### src/rtl/id_ex_stage_reg.sv
// ID/EX pipeline register for a 5-stage RV32I core.
// Holds the instruction moving from ID into EX. It also produces the EX operand-forwarding
// selects, and it detects load-use hazards and inserts bubbles for them.
//
// Valid semantics: id_valid_i marks a real instruction in ID, and ex_valid_o marks a real
// instruction in EX. There is no ready signal. Back-pressure comes only from stall_i, which
// freezes this stage, and from load_use_stall_o, which tells the front end to hold PC and
// IF/ID while this stage loads a bubble.
module id_ex_stage_reg #(
  parameter int CTRL_W = 8,
  parameter int CNT_W  = 16
) (
  input  logic              clk_i,
  input  logic              rst_i,
  input  logic              stall_i,
  input  logic              flush_i,
  input  logic              id_valid_i,
  input  logic [31:0]       id_pc_i,
  input  logic [31:0]       id_rs1_data_i,
  input  logic [31:0]       id_rs2_data_i,
  input  logic [31:0]       id_imm_i,
  input  logic [4:0]        id_rs1_addr_i,
  input  logic [4:0]        id_rs2_addr_i,
  input  logic [4:0]        id_rd_addr_i,
  input  logic [CTRL_W-1:0] id_ctrl_i,
  input  logic [4:0]        ex_mem_rd_i,
  input  logic              ex_mem_reg_write_i,
  input  logic [4:0]        mem_wb_rd_i,
  input  logic              mem_wb_reg_write_i,
  output logic              ex_valid_o,
  output logic [31:0]       ex_pc_o,
  output logic [31:0]       ex_rs1_data_o,
  output logic [31:0]       ex_rs2_data_o,
  output logic [31:0]       ex_imm_o,
  output logic [4:0]        ex_rs1_addr_o,
  output logic [4:0]        ex_rs2_addr_o,
  output logic [4:0]        ex_rd_addr_o,
  output logic [CTRL_W-1:0] ex_ctrl_o,
  output logic [1:0]        fwd_a_o,
  output logic [1:0]        fwd_b_o,
  output logic              load_use_stall_o,
  output logic [CNT_W-1:0]  bubble_cnt_o
);

  localparam logic [1:0] FWD_REG    = 2'b00;
  localparam logic [1:0] FWD_MEM_WB = 2'b01;
  localparam logic [1:0] FWD_EX_MEM = 2'b10;

  logic load_use;

  // Forward select for one source index. EX/MEM is checked first because it holds the
  // newer value. x0 is never forwarded.
  function automatic logic [1:0] fwd_sel(input logic [4:0] rs);
    logic [1:0] sel;
    sel = FWD_REG;
    if (ex_mem_reg_write_i && (ex_mem_rd_i != 5'd0) && (ex_mem_rd_i == rs))
      sel = FWD_EX_MEM;
    else if (mem_wb_reg_write_i && (mem_wb_rd_i != 5'd0) && (mem_wb_rd_i == rs))
      sel = FWD_MEM_WB;
    return sel;
  endfunction

  // Load-use hazard: a load in EX writes a register that the ID instruction reads.
  // A redirect kills the ID instruction, so the hazard is dropped during flush.
  always_comb begin
    load_use = 1'b0;
    if (!flush_i && ex_valid_o && ex_ctrl_o[1] && (ex_rd_addr_o != 5'd0) && id_valid_i &&
        ((ex_rd_addr_o == id_rs1_addr_i) || (ex_rd_addr_o == id_rs2_addr_i)))
      load_use = 1'b1;
  end

  assign load_use_stall_o = load_use;

  // Operand forwarding selects. A bubble in EX never forwards.
  always_comb begin
    fwd_a_o = FWD_REG;
    fwd_b_o = FWD_REG;
    if (ex_valid_o) begin
      fwd_a_o = fwd_sel(ex_rs1_addr_o);
      fwd_b_o = fwd_sel(ex_rs2_addr_o);
    end
  end

  // Stage register. Priority: hold, then flush bubble, then load-use bubble (counted),
  // then capture.
  always_ff @(posedge clk_i or posedge rst_i) begin
    if (rst_i) begin
      ex_valid_o    <= 1'b0;
      ex_pc_o       <= '0;
      ex_rs1_data_o <= '0;
      ex_rs2_data_o <= '0;
      ex_imm_o      <= '0;
      ex_rs1_addr_o <= '0;
      ex_rs2_addr_o <= '0;
      ex_rd_addr_o  <= '0;
      ex_ctrl_o     <= '0;
      bubble_cnt_o  <= '0;
    end else if (stall_i) begin
      ex_valid_o <= ex_valid_o;
    end else if (flush_i || load_use) begin
      ex_valid_o    <= 1'b0;
      ex_pc_o       <= '0;
      ex_rs1_data_o <= '0;
      ex_rs2_data_o <= '0;
      ex_imm_o      <= '0;
      ex_rs1_addr_o <= '0;
      ex_rs2_addr_o <= '0;
      ex_rd_addr_o  <= '0;
      ex_ctrl_o     <= '0;
      if (!flush_i)
        bubble_cnt_o <= bubble_cnt_o + 1'b1;
    end else begin
      ex_valid_o    <= id_valid_i;
      ex_pc_o       <= id_pc_i;
      ex_rs1_data_o <= id_rs1_data_i;
      ex_rs2_data_o <= id_rs2_data_i;
      ex_imm_o      <= id_imm_i;
      ex_rs1_addr_o <= id_rs1_addr_i;
      ex_rs2_addr_o <= id_rs2_addr_i;
      ex_rd_addr_o  <= id_rd_addr_i;
      ex_ctrl_o     <= id_ctrl_i;
    end
  end

endmodule

### config.mk
export PLATFORM = asap7
export DESIGN_NAME = id_ex_stage_reg
export DESIGN_NICKNAME = d
export VERILOG_FILES = /design/src/rtl/id_ex_stage_reg.sv
export SDC_FILE = /design/constraint.sdc
export NUM_CORES = 1
export LEC_CHECK = 0
export BUFFER_PORTS_ARGS = -buffer_cell BUFx2_ASAP7_75t_R
export CAP_MARGIN = 20
export CORE_AREA = 1 1 18.2 18.4
export CORNER = BC
export DETAILED_ROUTE_END_ITERATION = 16
export DIE_AREA = 0 0 19.2 19.4
export PLACE_DENSITY = 0.66
export SYNTH_ARGS = -nofsm -noshare
export SYNTH_HDL_FRONTEND = slang
export SYNTH_SLANG_ARGS = --single-unit
### constraint.sdc
# times in ps, capacitances in fF
create_clock -name clk_i -period 515 [get_ports clk_i]
set_input_delay 77.25 -clock clk_i [delete_from_list [all_inputs] [get_ports clk_i]]
set_output_delay 77.25 -clock clk_i [all_outputs]
set_load 10 [all_outputs]
== Yosys cells after proc, flatten, opt, wreduce, memory -nomap -nowiden ==
Index checks and enable logic that the tools add are counted.

* Bits in registers: 168
* Input port bits: 168
* Output and inout bits: 173
* Logic and storage cells: 53

* Add/sub/neg operators: 1
* Equality and inequality tests: 6
* Multiplexer cells: 16
* Bitwise operators: 2
* Reduce and logical (&&, ||, !) cells: 18

{| class="wikitable"
|+ Operators with widths
! kind !! count
|-
| $mux W32 || 4
|-
| $eq A5 B5 Y1 || 6
|-
| $add A16 B1 Y16 const B || 1
|-
| $mux W5 || 3
|-
| $reduce_bool A5 Y1 || 3
|-
| $logic_and A1 B1 Y1 || 11
|-
| $mux W2 || 4
|-
| $mux W8 || 1
|-
| $mux W1 || 4
|-
| $reduce_and A3 Y1 || 1
|-
| $logic_or A1 B1 Y1 || 2
|-
| $not A1 Y1 || 2
|-
| $logic_not A1 Y1 || 1
|}

== Longest topological paths before layout ==
Gate-level depths: netlist (run 1).

* Depth after elaboration: 9
* Mapped depth: 6
* Mapped depth without buffers: 5

== Least setup slack after synthesis (run 1) ==
OpenSTA, ideal clock, no wires.

* Path kind: input-to-output
* Start: in id_rs1_addr_i[2]
* End: out load_use_stall_o
* Data arrival time: 214.5 ps
* Required time: 437.8 ps
* Path slack: 223.2 ps
* Cell stages on the path: 5
* Path buffers: 1
* Path through: XNOR2x2 > OR5x1 > AO21x2 > BUFx2 > INVx1

* Cells in the longest elaborated chain, start to end: 4

{| class="wikitable"
|+ Ends and longest elaborated chain
! item !! line !! source
|-
| from (decl) || 22 || <nowiki>input logic [4:0] id_rs1_addr_i,</nowiki>
|-
| $eq A5 B5 Y1 || 68 || <nowiki>((ex_rd_addr_o == id_rs1_addr_i) || (ex_rd_addr_o == id_rs2_addr_i)))</nowiki>
|-
| $logic_or A1 B1 Y1 || 68 ||
|-
| $logic_and A1 B1 Y1 || 67 || <nowiki>if (!flush_i && ex_valid_o && ex_ctrl_o[1] && (ex_rd_addr_o != 5'd0) && id_valid_i &&</nowiki>
|-
| $mux W1 || 67 ||
|-
| to (decl) || 41 || <nowiki>output logic load_use_stall_o,</nowiki>
|}

Every way passes these cells.

== Worst setup path after layout (run 1) ==
* Start: reg ex_rd_addr_o[3]
* End: reg ex_imm_o[27]

* Cells in the longest elaborated chain, start to end: 7
* Elaborated cells between the ends (all ways): 10
* Those cells by class: eq/ne: 2; mux: 2; reduce/logical: 6

{| class="wikitable"
|+ Ends and longest elaborated chain
! item !! line !! source
|-
| from (decl) || 37 || <nowiki>output logic [4:0] ex_rd_addr_o,</nowiki>
|-
| from (signal assigned) || 120 || <nowiki>ex_rd_addr_o <= id_rd_addr_i;</nowiki>
|-
| $reduce_bool A5 Y1 || 67 ||
|-
| $logic_and A1 B1 Y1 (2 in a row) || 67 ||
|-
| $logic_and A1 B1 Y1 * || 67 ||
|-
| $mux W1 * || 67 ||
|-
| $logic_or A1 B1 Y1 * || 100 || <nowiki>end else if (flush_i || load_use) begin</nowiki>
|-
| $mux W32 * || 100 ||
|-
| to (signal assigned) || 117 || <nowiki>ex_imm_o <= id_imm_i;</nowiki>
|-
| to (decl) || 34 || <nowiki>output logic [31:0] ex_imm_o,</nowiki>
|}

Every way passes the cells marked *; elsewhere a longest branch is shown, timed or not.
A chain may end at the register's enable or synchronous reset.

==> qor.yml, run 1 <==
hold_violations: 0
grt_pass1_vias: 7804
cts_num_sinks: 168
grt_max_degree: 153
cts_made_buffers: 17
cts_setup_buffers: 0
grt_pass1_wl_um: 4340
synth_flop_cell: "DFFASRHQNx1"
yosys.area.top_type: "DFFASRHQNx1"
clockBufferDepth: 2
die_h_um: 19.4
ys_ff_latch: 168
wl_per_cell_um: 2.30
area_growth_pct: 37.6
worst_pin_slew_ps: 362
slew_violations: 43
critPathLaunchType: "flop"
port_buffers: 340
cts-hold-fix-buffers: 0
synth_top_cell_area_share: 0.608
regArea_um2: 63.7
cts_resized: 0
cp_max_fo: 152
leakage_nw: 62.0
fmax_ghz: 2.63
num_vias: 8660
cp.required_ps: 569
hp-class: "in -> async"
ys_warn_count: 1
relSlewSlack: -0.133
wl_m2_um: 962
drv_cap: 0
start_util: 0.353
arrival_ps: 435
finalNetCount: 1289
synth_area_leaders: "DFFASRHQNx1 61%, AO32x1 17%, INVx1 7.1%"
die-area_um2: 372
drc_errors: 0
dp_slack_ps: 213
min_period_ps: 380
crit_type: "reg -> reg"
rows: 64
wl_m4_um: 481
drtAntennaViolNets: 0
clk_pin_slew_worst_paths_ps: 15
async_flop_share: 1.00
vias_per_cell: 6.86
synth_commonest_cells: "171 x INVx1, 168 x DFFASRHQNx1, 152 x AO32x1"
hold_slack_ps: 23.9
grt.total_usage: 0.0923
grt-ovfl-total: 0
place_area_um2: 138
wl_m3_um: 1260
core_area_um2: 297
cts_tree: "built"
hpwlAfterDp_um: 2110
htree_levels: 4
r2r_slack_ps: 135
ir_drop_v: 0.00232
die_w_um: 19.2
fin_crit_sh: 0.738
powerDensity_nw_per_um2: 8070
synth.most_common_cell: "INVx1"
gp_congestion: 0.587
syn_inst: 634
violations: "slew limit"
netlist-cell-type-count: 25
drt-total-wl_um: 2900
r2r_cells: 5
ctsRootBufferMaster: "BUFx4"
setup_slack_ps: 135
diodes: 0
synth_area_um2: 105
finalSetupViolCount: 0
fillerInstances: 1512
rsz0062_at_grt: "no"
final_area_um2: 144
multi_input_area_um2: 29.9
drive_gt1_frac: 0.384
insertion_delay_ps: 63
outcome: "complete, but fails checks"
ys_seq_area_frac: 0.608
ios: 341
crit_path_end_kind: "flop"
drt_iter0_drc: 220
drt-pass1-iter-count: 4
syn_area_per_cell_um2: 0.165
worst_clock_skew_ps: 4.14
setup_tns_ps: 0
==> state kept, by name, indices dropped and copies added, names as in the netlist <==
name           flops
ex_imm_o          32
ex_pc_o           32
ex_rs1_data_o     32
ex_rs2_data_o     32
bubble_cnt_o      16
ex_ctrl_o          8
ex_rd_addr_o       5
ex_rs1_addr_o      5
ex_rs2_addr_o      5
ex_valid_o         1
==> cell type report <==
| cell class | count | area share |
|---|---|---|
| clock buffers | 22 | 0.0299 |
| clock inverters | 10 | 0.00950 |
| inverters | 171 | 0.0521 |
| multi-input cells | 243 | 0.207 |
| flip-flops and latches | 168 | 0.441 |
| well taps | 128 | 0.0259 |
| tie cells | 168 | 0.0509 |
| repair buffers | 352 | 0.183 |
==> cells in the final DEF (no fill, tap or decap) <==
cell type	Yosys	final
BUFx16f	0	2
AO21x2	2	2
XNOR2x2	26	26
NOR2x1	3	2
BUFx6f	1	2
BUFx12	0	3
BUFx8	0	1
BUFx2	49	341
OR2x2	2	2
DFFASRHQNx1	168	168
XOR2x2	10	10
AND5x1	1	1
INVx4	0	2
AND3x1	1	1
NOR2x2	0	1
AND2x2	2	2
INVx1	171	170
AND4x1	4	4
OR3x2	1	1
XNOR2x1	8	8
CKINVDCx5p33	0	2
INVx5	0	4
INVx3	0	3
BUFx4	0	1
BUFx10	0	16
NAND2x1	1	1
TIEHIx1	1	168
OR3x1	6	6
OR4x1	6	6
BUFx3	1	8
OR4x2	2	2
OAI21x1	2	2
OR5x1	10	10
AO32x1	152	152
OR3x4	4	4
==> through the flow <==
stage / std cells / power, mW / util
6_report: 1262 / 1.16 / 0.486
5_1_grt: 1262 / 1.20 / 0.486
4_1_cts: 1261 / 1.17 / 0.485
3_5_place_dp: 1229 / 0.720 / 0.466
3_3_place_gp: 1228 / 0.718 / 0.465
2_1_floorplan: 801 / 0.635 / -
==> cells by family after synthesis <==
group | count (synthesis) | synth area share
AO/OA/AOI/OAI | 156 | 0.173
AND/OR/NAND/NOR | 43 | 0.0427
other | 1 | 0.000417
flip-flops | 168 | 0.608
buffers and inverters | 222 | 0.108
XOR/XNOR | 44 | 0.0684
==> worst paths after layout <==
check                                      start               end
worst max register to register   ex_rd_addr_o[3]      ex_imm_o[27]
max in group asynchronous                  rst_i      ex_ctrl_o[3]
min in group clk_i                    id_pc_i[3]        ex_pc_o[3]
worst max-delay path             ex_rd_addr_o[3]      ex_imm_o[27]
worst min register to register  bubble_cnt_o[15]  bubble_cnt_o[15]
worst min-delay path                       rst_i      ex_imm_o[13]
==> layer usage <==
layer,GRT usage,up-vias
M6,0,0
M3,0.159,810
M5,0.0408,2
M7,0,-
M4,0.0642,204
M2,0.198,4628
M1,-,3016
==> worst max-delay path, cell delays in order, from the launching register on <==
cell	delay [ps]
DFFASRHQNx1	52
AND5x1	26
OR5x1	58
AO21x2	32
BUFx6f	28
AO32x1	62
==> power breakdown <==
part           total, mW  internal [mW]  switching [mW]
clock network      0.452          0.247           0.205
logic              0.318          0.102           0.215
registers          0.396          0.381          0.0149
No activity file was read; power rests on OpenSTA's default activity.
==> run 2, diff against run 1 <==
- clock period: 515 -> 370 ps (I/O delays scaled with it)
==> run 2 against run 1 <==
Compared with the run above:
- the flow now finishes without violations
- die area stayed put
- routed wire length is 0.86% higher
- clock skew is 0.27 ps lower
- sequential share of layout area is 0.42 points lower
- clock power is 35% higher
- critical path depth stayed put
- sequential power is 39% higher
- via count is 0.97% higher
- combinational power is 40% higher
- utilization is 0.47 points higher
- critical endpoint is now load_use_stall_o
- largest power group unchanged
==> qor.yml, run 2 (same netlist as run 1, synthesis figures left out) <==
cp_max_fo: 12  # -92%
cp.required_ps: 315  # -255 ps
fillerInstances: 1507  # -0.33%
worst_pin_slew_ps: 197  # -165 ps
num_vias: 8744  # +0.97%
hpwlAfterDp_um: 2130  # +0.91%
area_growth_pct: 38.9
dp_slack_ps: 102  # -111 ps
gp_congestion: 0.576  # -1.8%
cpMaxStageDelayCell: "OR5x1"
finalPower_mw: 1.61  # +38%
grt_max_degree: 84  # -45%
min_to: "ex_rs1_data_o[19]"
p_sw_mw: 0.619  # +42%
crit_path_end_kind: "output port"
fmax_ghz: 3.09
grt-ovfl-total: 0  # unchanged
crit_family: "simple AND/OR/NAND/NOR gates"
hold_violations: 0  # unchanged
cts_num_sinks: 168  # unchanged
critical_path.cell_chain: "AND5x1 > OR5x1 > AO21x2 > INVx1 > BUFx2"
cts_tree: "built"
min_period_ps: 324
cts_made_buffers: 17  # unchanged
sw_frac_of_total: 0.386  # +0.0121
vias_per_cell: 6.82  # -0.68%
slew_violations: 0  # -100%
layout_common_cells: "364 x BUFx2, 170 x INVx1, 168 x DFFASRHQNx1, 168 x TIEHIx1, 152 x AO32x1"
fin_crit_sh: 0.876
core_area_um2: 297  # unchanged
intPower_mw: 0.987  # +35%
diodes: 0  # unchanged
drc_errors: 0  # unchanged
grt.total_usage: 0.0933  # +0.000931
leakage_nw: 62.5  # +0.81%
start_util: 0.353  # unchanged
hold_slack_ps: 3.66  # -20.2 ps
drv_cap: 0  # unchanged
hp-start: "id_rs1_data_i[19]"
final_common_cell: "BUFx2"
ios: 341  # unchanged
drt-total-wl_um: 2930  # +0.86%
drtAntennaViolNets: 0  # unchanged
die_h_um: 19.4  # unchanged
worst_clock_skew_ps: 3.87  # -0.269 ps
clock_power_share: 0.380  # -0.008
die_w_um: 19.2  # unchanged
setup_tns_ps: 0  # unchanged
clockBufferDepth: 2  # unchanged
port_buffers: 340  # unchanged
drt-pass1-iter-count: 4  # unchanged
arrival_ps: 269  # -166 ps
wl_m4_um: 479  # -0.42%
drt_iter0_drc: 303  # +38%
multi_input_area_um2: 29.9  # unchanged
seq_power_share: 0.343  # +0.003
htree_levels: 4  # unchanged
clk_pin_slew_worst_paths_ps: 15  # about the same
hp-class: "in -> reg"
crit_type: "reg -> out"
wl_m2_um: 954  # -0.83%
rows: 64  # unchanged
grt_pass1_vias: 7992  # +2.4%
r2r_cells: 5  # unchanged
powerDensity_nw_per_um2: 11000  # +37%
setup_slack_ps: 46.0  # -88.9 ps
finalNetCount: 1310  # +1.6%
hold_path_depth: 2
cts_setup_buffers: 0  # unchanged
wl_per_cell_um: 2.28  # -0.79%
cts_resized: 0  # unchanged
cts-hold-fix-buffers: 0  # unchanged
grt_pass1_wl_um: 4390  # +1.1%
finalSetupViolCount: 0  # unchanged
rsz0062_at_grt: "no"
regArea_um2: 63.7  # unchanged
insertion_delay_ps: 64  # about the same
critPathLaunchType: "flop"
die-area_um2: 372  # unchanged
timing.rr.end: "ex_rs1_data_o[12]"
ctsRootBufferMaster: "BUFx4"
p_comb_frac: 0.278  # +0.005
outcome: "complete, no violations"
r2r_slack_ps: 71  # -64 ps
final_util: 0.491  # +0.00467
slowest_delay_ps: 58  # -4 ps
r2r_start: "ex_rd_addr_o[3]"
relSlewSlack: 0.384  # +0.517
wl_m3_um: 1290  # +2.0%
ir_drop_v: 0.00360  # +55%
cp_num_buf_inv: 2  # +1
drive_gt1_frac: 0.395  # +0.0112
run 2: cell type report:
cell class              count  area share
clock inverters            13      0.0132
tie cells                 168      0.0505
clock buffers              19      0.0259
flip-flops and latches    168       0.437
multi-input cells         243       0.205
repair buffers            373       0.191
inverters                 171      0.0516
well taps                 128      0.0256
run 2: routing by layer:
metal	up-vias	track usage
M1	3057	-
M2	4741	0.199
M3	747	0.164
M4	197	0.0595
M5	2	0.0445
M6	0	0
M7	-	0
run 2: stage by stage:
| step | cell area, um2 | std cells |
|---|---|---|
| CTS | 144 | 1259 |
| finish | 146 | 1283 |
| floorplan | 112 | 801 |
| detailed placement | 138 | 1227 |
| global placement | 138 | 1227 |
| global route | 146 | 1283 |
run 2: power by group through the flow:
| stage | registers (mW) | logic (mW) | clock network (mW) |
|---|---|---|---|
| CTS | 0.551 | 0.441 | 0.619 |
| global placement | 0.561 | 0.439 | 0 |
| detailed placement | 0.562 | 0.440 | 0 |
| floorplan | 0.560 | 0.322 | 0 |
| finish | 0.550 | 0.446 | 0.609 |
| global route | 0.552 | 0.461 | 0.639 |
run 2: worst max path at each step:
stage / from / slack (ps) / to / depth (start not counted)
floorplan: id_rs1_addr_i[2] / 122 / load_use_stall_o / 5
global placement: ex_rd_addr_o[3] / 100 / ex_rs1_data_o[5] / 5
detailed placement: ex_rd_addr_o[3] / 102 / ex_rs2_data_o[22] / 5
CTS: ex_rd_addr_o[3] / 42 / load_use_stall_o / 5
global route: ex_rd_addr_o[3] / 35 / load_use_stall_o / 5
finish: ex_rd_addr_o[3] / 46 / load_use_stall_o / 5
==> run 3, diff against run 2 <==
- clock period: 370 -> 300 ps (I/O delays scaled with it)
==> run 3 against run 2 <==
Compared with the run above:
- critical path depth did not move
- clock power up 21%
- combinational power grew 33%
- utilization up 3.1 points
- sequential share of layout area shrank 2.6 points
- final area increased by 6.3%
- total power up 25%
- clock skew increased by 0.32 ps
- setup slack got worse by 34 ps
- cell count is 11% higher
==> qor.yml, run 3 (same netlist as run 1, synthesis figures left out) <==
multi_input_area_um2: 29.9  # unchanged
insertion_delay_ps: 64  # about the same
cts_made_buffers: 17  # unchanged
start_util: 0.353  # unchanged
ctsRootBufferMaster: "BUFx4"
wl_m2_um: 952  # -0.21%
intPower_mw: 1.27  # +28%
wl_m4_um: 503  # +5.0%
worst_pin_slew_ps: 192  # -4.76 ps
cts_num_sinks: 168  # unchanged
die-area_um2: 372  # unchanged
rsz0062_at_grt: "no"
drt-total-wl_um: 3020  # +3.1%
p_sw_mw: 0.742  # +20%
slew_violations: 0  # unchanged
ir_drop_v: 0.00384  # +6.6%
drt_iter0_drc: 321  # +5.9%
wl_m3_um: 1390  # +7.8%
ios: 341  # unchanged
outcome: "complete, no violations"
drt-pass1-iter-count: 4  # unchanged
timing.rr.end: "ex_imm_o[6]"
crit_end: "load_use_stall_o"
regArea_um2: 63.7  # unchanged
finalNetCount: 1446  # +10%
area_growth_pct: 47.6
hold_violations: 0  # unchanged
die_h_um: 19.4  # unchanged
drc_errors: 0  # unchanged
r2r_cells: 5  # unchanged
grt_pass1_vias: 9030  # +13%
crit_family: "flip-flops"
rows: 64  # unchanged
fmax_ghz: 3.48
final_common_cell: "BUFx2"
r2r_slack_ps: 45  # -26 ps
diodes: 0  # unchanged
powerDensity_nw_per_um2: 13000  # +18%
core_area_um2: 297  # unchanged
vias_per_cell: 6.55  # -3.9%
cp.required_ps: 255  # -59 ps
worst_clock_skew_ps: 4.19  # +0.320 ps
cp_num_buf_inv: 2  # unchanged
die_w_um: 19.2  # unchanged
setup_tns_ps: 0  # unchanged
clk_pin_slew_worst_paths_ps: 15  # about the same
drtAntennaViolNets: 0  # unchanged
p_comb_frac: 0.294  # +0.016
cp_max_fo: 5  # -7
r2r_start: "ex_rd_addr_o[2]"
grt-ovfl-total: 0  # unchanged
hpwlAfterDp_um: 2150  # +0.86%
finalSetupViolCount: 0  # unchanged
hp-start: "id_rs1_data_i[31]"
seq_power_share: 0.338  # -0.005
critical_path.cell_chain: "XNOR2x2 > OR5x1 > AO21x2 > INVx1 > BUFx3"
clock_power_share: 0.368  # -0.012
cpMaxStageDelayCell: "DFFASRHQNx1"
critPathLaunchType: "flop"
hp-class: "in -> reg"
wl_per_cell_um: 2.13  # -6.8%
num_vias: 9293  # +6.3%
htree_levels: 4  # unchanged
sw_frac_of_total: 0.370  # -0.0159
grt_max_degree: 92  # +9.5%
drive_gt1_frac: 0.459  # +0.0638
relSlewSlack: 0.399  # +0.0149
fin_crit_sh: 0.959
leakage_nw: 68.6  # +9.7%
cts_tree: "built"
grt_pass1_wl_um: 4680  # +6.6%
startpoint: "ex_rd_addr_o[2]"
port_buffers: 340  # unchanged
gp_congestion: 0.568  # -1.4%
fillerInstances: 1466  # -2.7%
clockBufferDepth: 2  # unchanged
min_period_ps: 288
slowest_delay_ps: 52  # -6 ps
crit_path_end_kind: "output port"
grt.total_usage: 0.0978  # +0.00454
arrival_ps: 243  # -26 ps
finalPower_mw: 2.01  # +25%
drv_cap: 0  # unchanged
cp.depth: 5  # unchanged
layout_common_cells: "494 x BUFx2, 170 x INVx1, 168 x DFFASRHQNx1, 168 x TIEHIx1, 152 x AO32x1"
crit_type: "reg -> out"
==> run 3: cell types whose count changed in the layout (fill, tap and decap cells not counted), sizes merged <==
cell and change:
BUF +140, CKINVDC -3, INV -1
==> run 3: final cells by class <==
| cell class | instances | area share |
|---|---|---|
| clock buffer | 23 | 0.0273 |
| clock inverter | 9 | 0.00499 |
| inverter | 171 | 0.0485 |
| multi-input combinational | 243 | 0.193 |
| sequential | 168 | 0.412 |
| tap | 128 | 0.0241 |
| tie | 168 | 0.0475 |
| timing repair buffer | 509 | 0.243 |
==> run 3: power by group through the flow <==
stage                     sequential [mW]  clock (mW)  combinational, mW
final                               0.679       0.738              0.591
after global routing                0.682       0.772              0.610
after CTS                           0.680       0.750              0.589
after detailed placement            0.693           0              0.543
after global placement              0.692           0              0.542
after floorplan                     0.691           0              0.397
==> run 3: per-layer routing <==
metal | global-route usage | vias up | share of wire
M7 | 0 | - | 0
M5 | 0.0388 | 0 | 0.058
M1 | - | 3328 | -
M4 | 0.0603 | 196 | 0.17
M6 | 0 | 0 | 0
M2 | 0.202 | 4905 | 0.32
M3 | 0.184 | 864 | 0.46
==> run 3: worst min-delay path by stage <==
stage | to | slack [ps] | cells after the start
global route | ex_rs1_data_o[29] | 2 | 3
CTS | ex_rs1_data_o[24] | 3 | 3
global placement | bubble_cnt_o[15] | 42 | 2
detailed placement | bubble_cnt_o[15] | 42 | 2
finish | ex_rs1_data_o[31] | 6 | 3
floorplan | ex_ctrl_o[0] | 50 | 1
==> run 3: what timing repair did <==
action                     4_1_cts  5_1_grt
hold buffers                   152        0
setup endpoints to repair        0        1
hold endpoints to repair       152        0
setup buffers                    0        1
resized for setup                0        1
==> run 3: worst register-to-register path: cells and delay by family (launching register included) <==
family	cells	stage delay (ps)
xor gates and xnor gates	1	30
DFF	1	52
and+or+nand+nor	1	36
buffers and inverters	1	26
AOI/OAI and AO/OA	2	106
==> run 3: through the flow <==
step	area, um2	std cells	hold slack, ps	worst slack [ps]	utilization
2_1_floorplan	112	801	49.6	64.8	-
3_3_place_gp	139	1234	42.4	71.7	0.467
3_5_place_dp	139	1234	42.2	70.4	0.467
4_1_cts	155	1418	3.15	4.53	0.521
5_1_grt	155	1419	1.67	2.90	0.522
6_report	155	1419	5.84	12.2	0.522
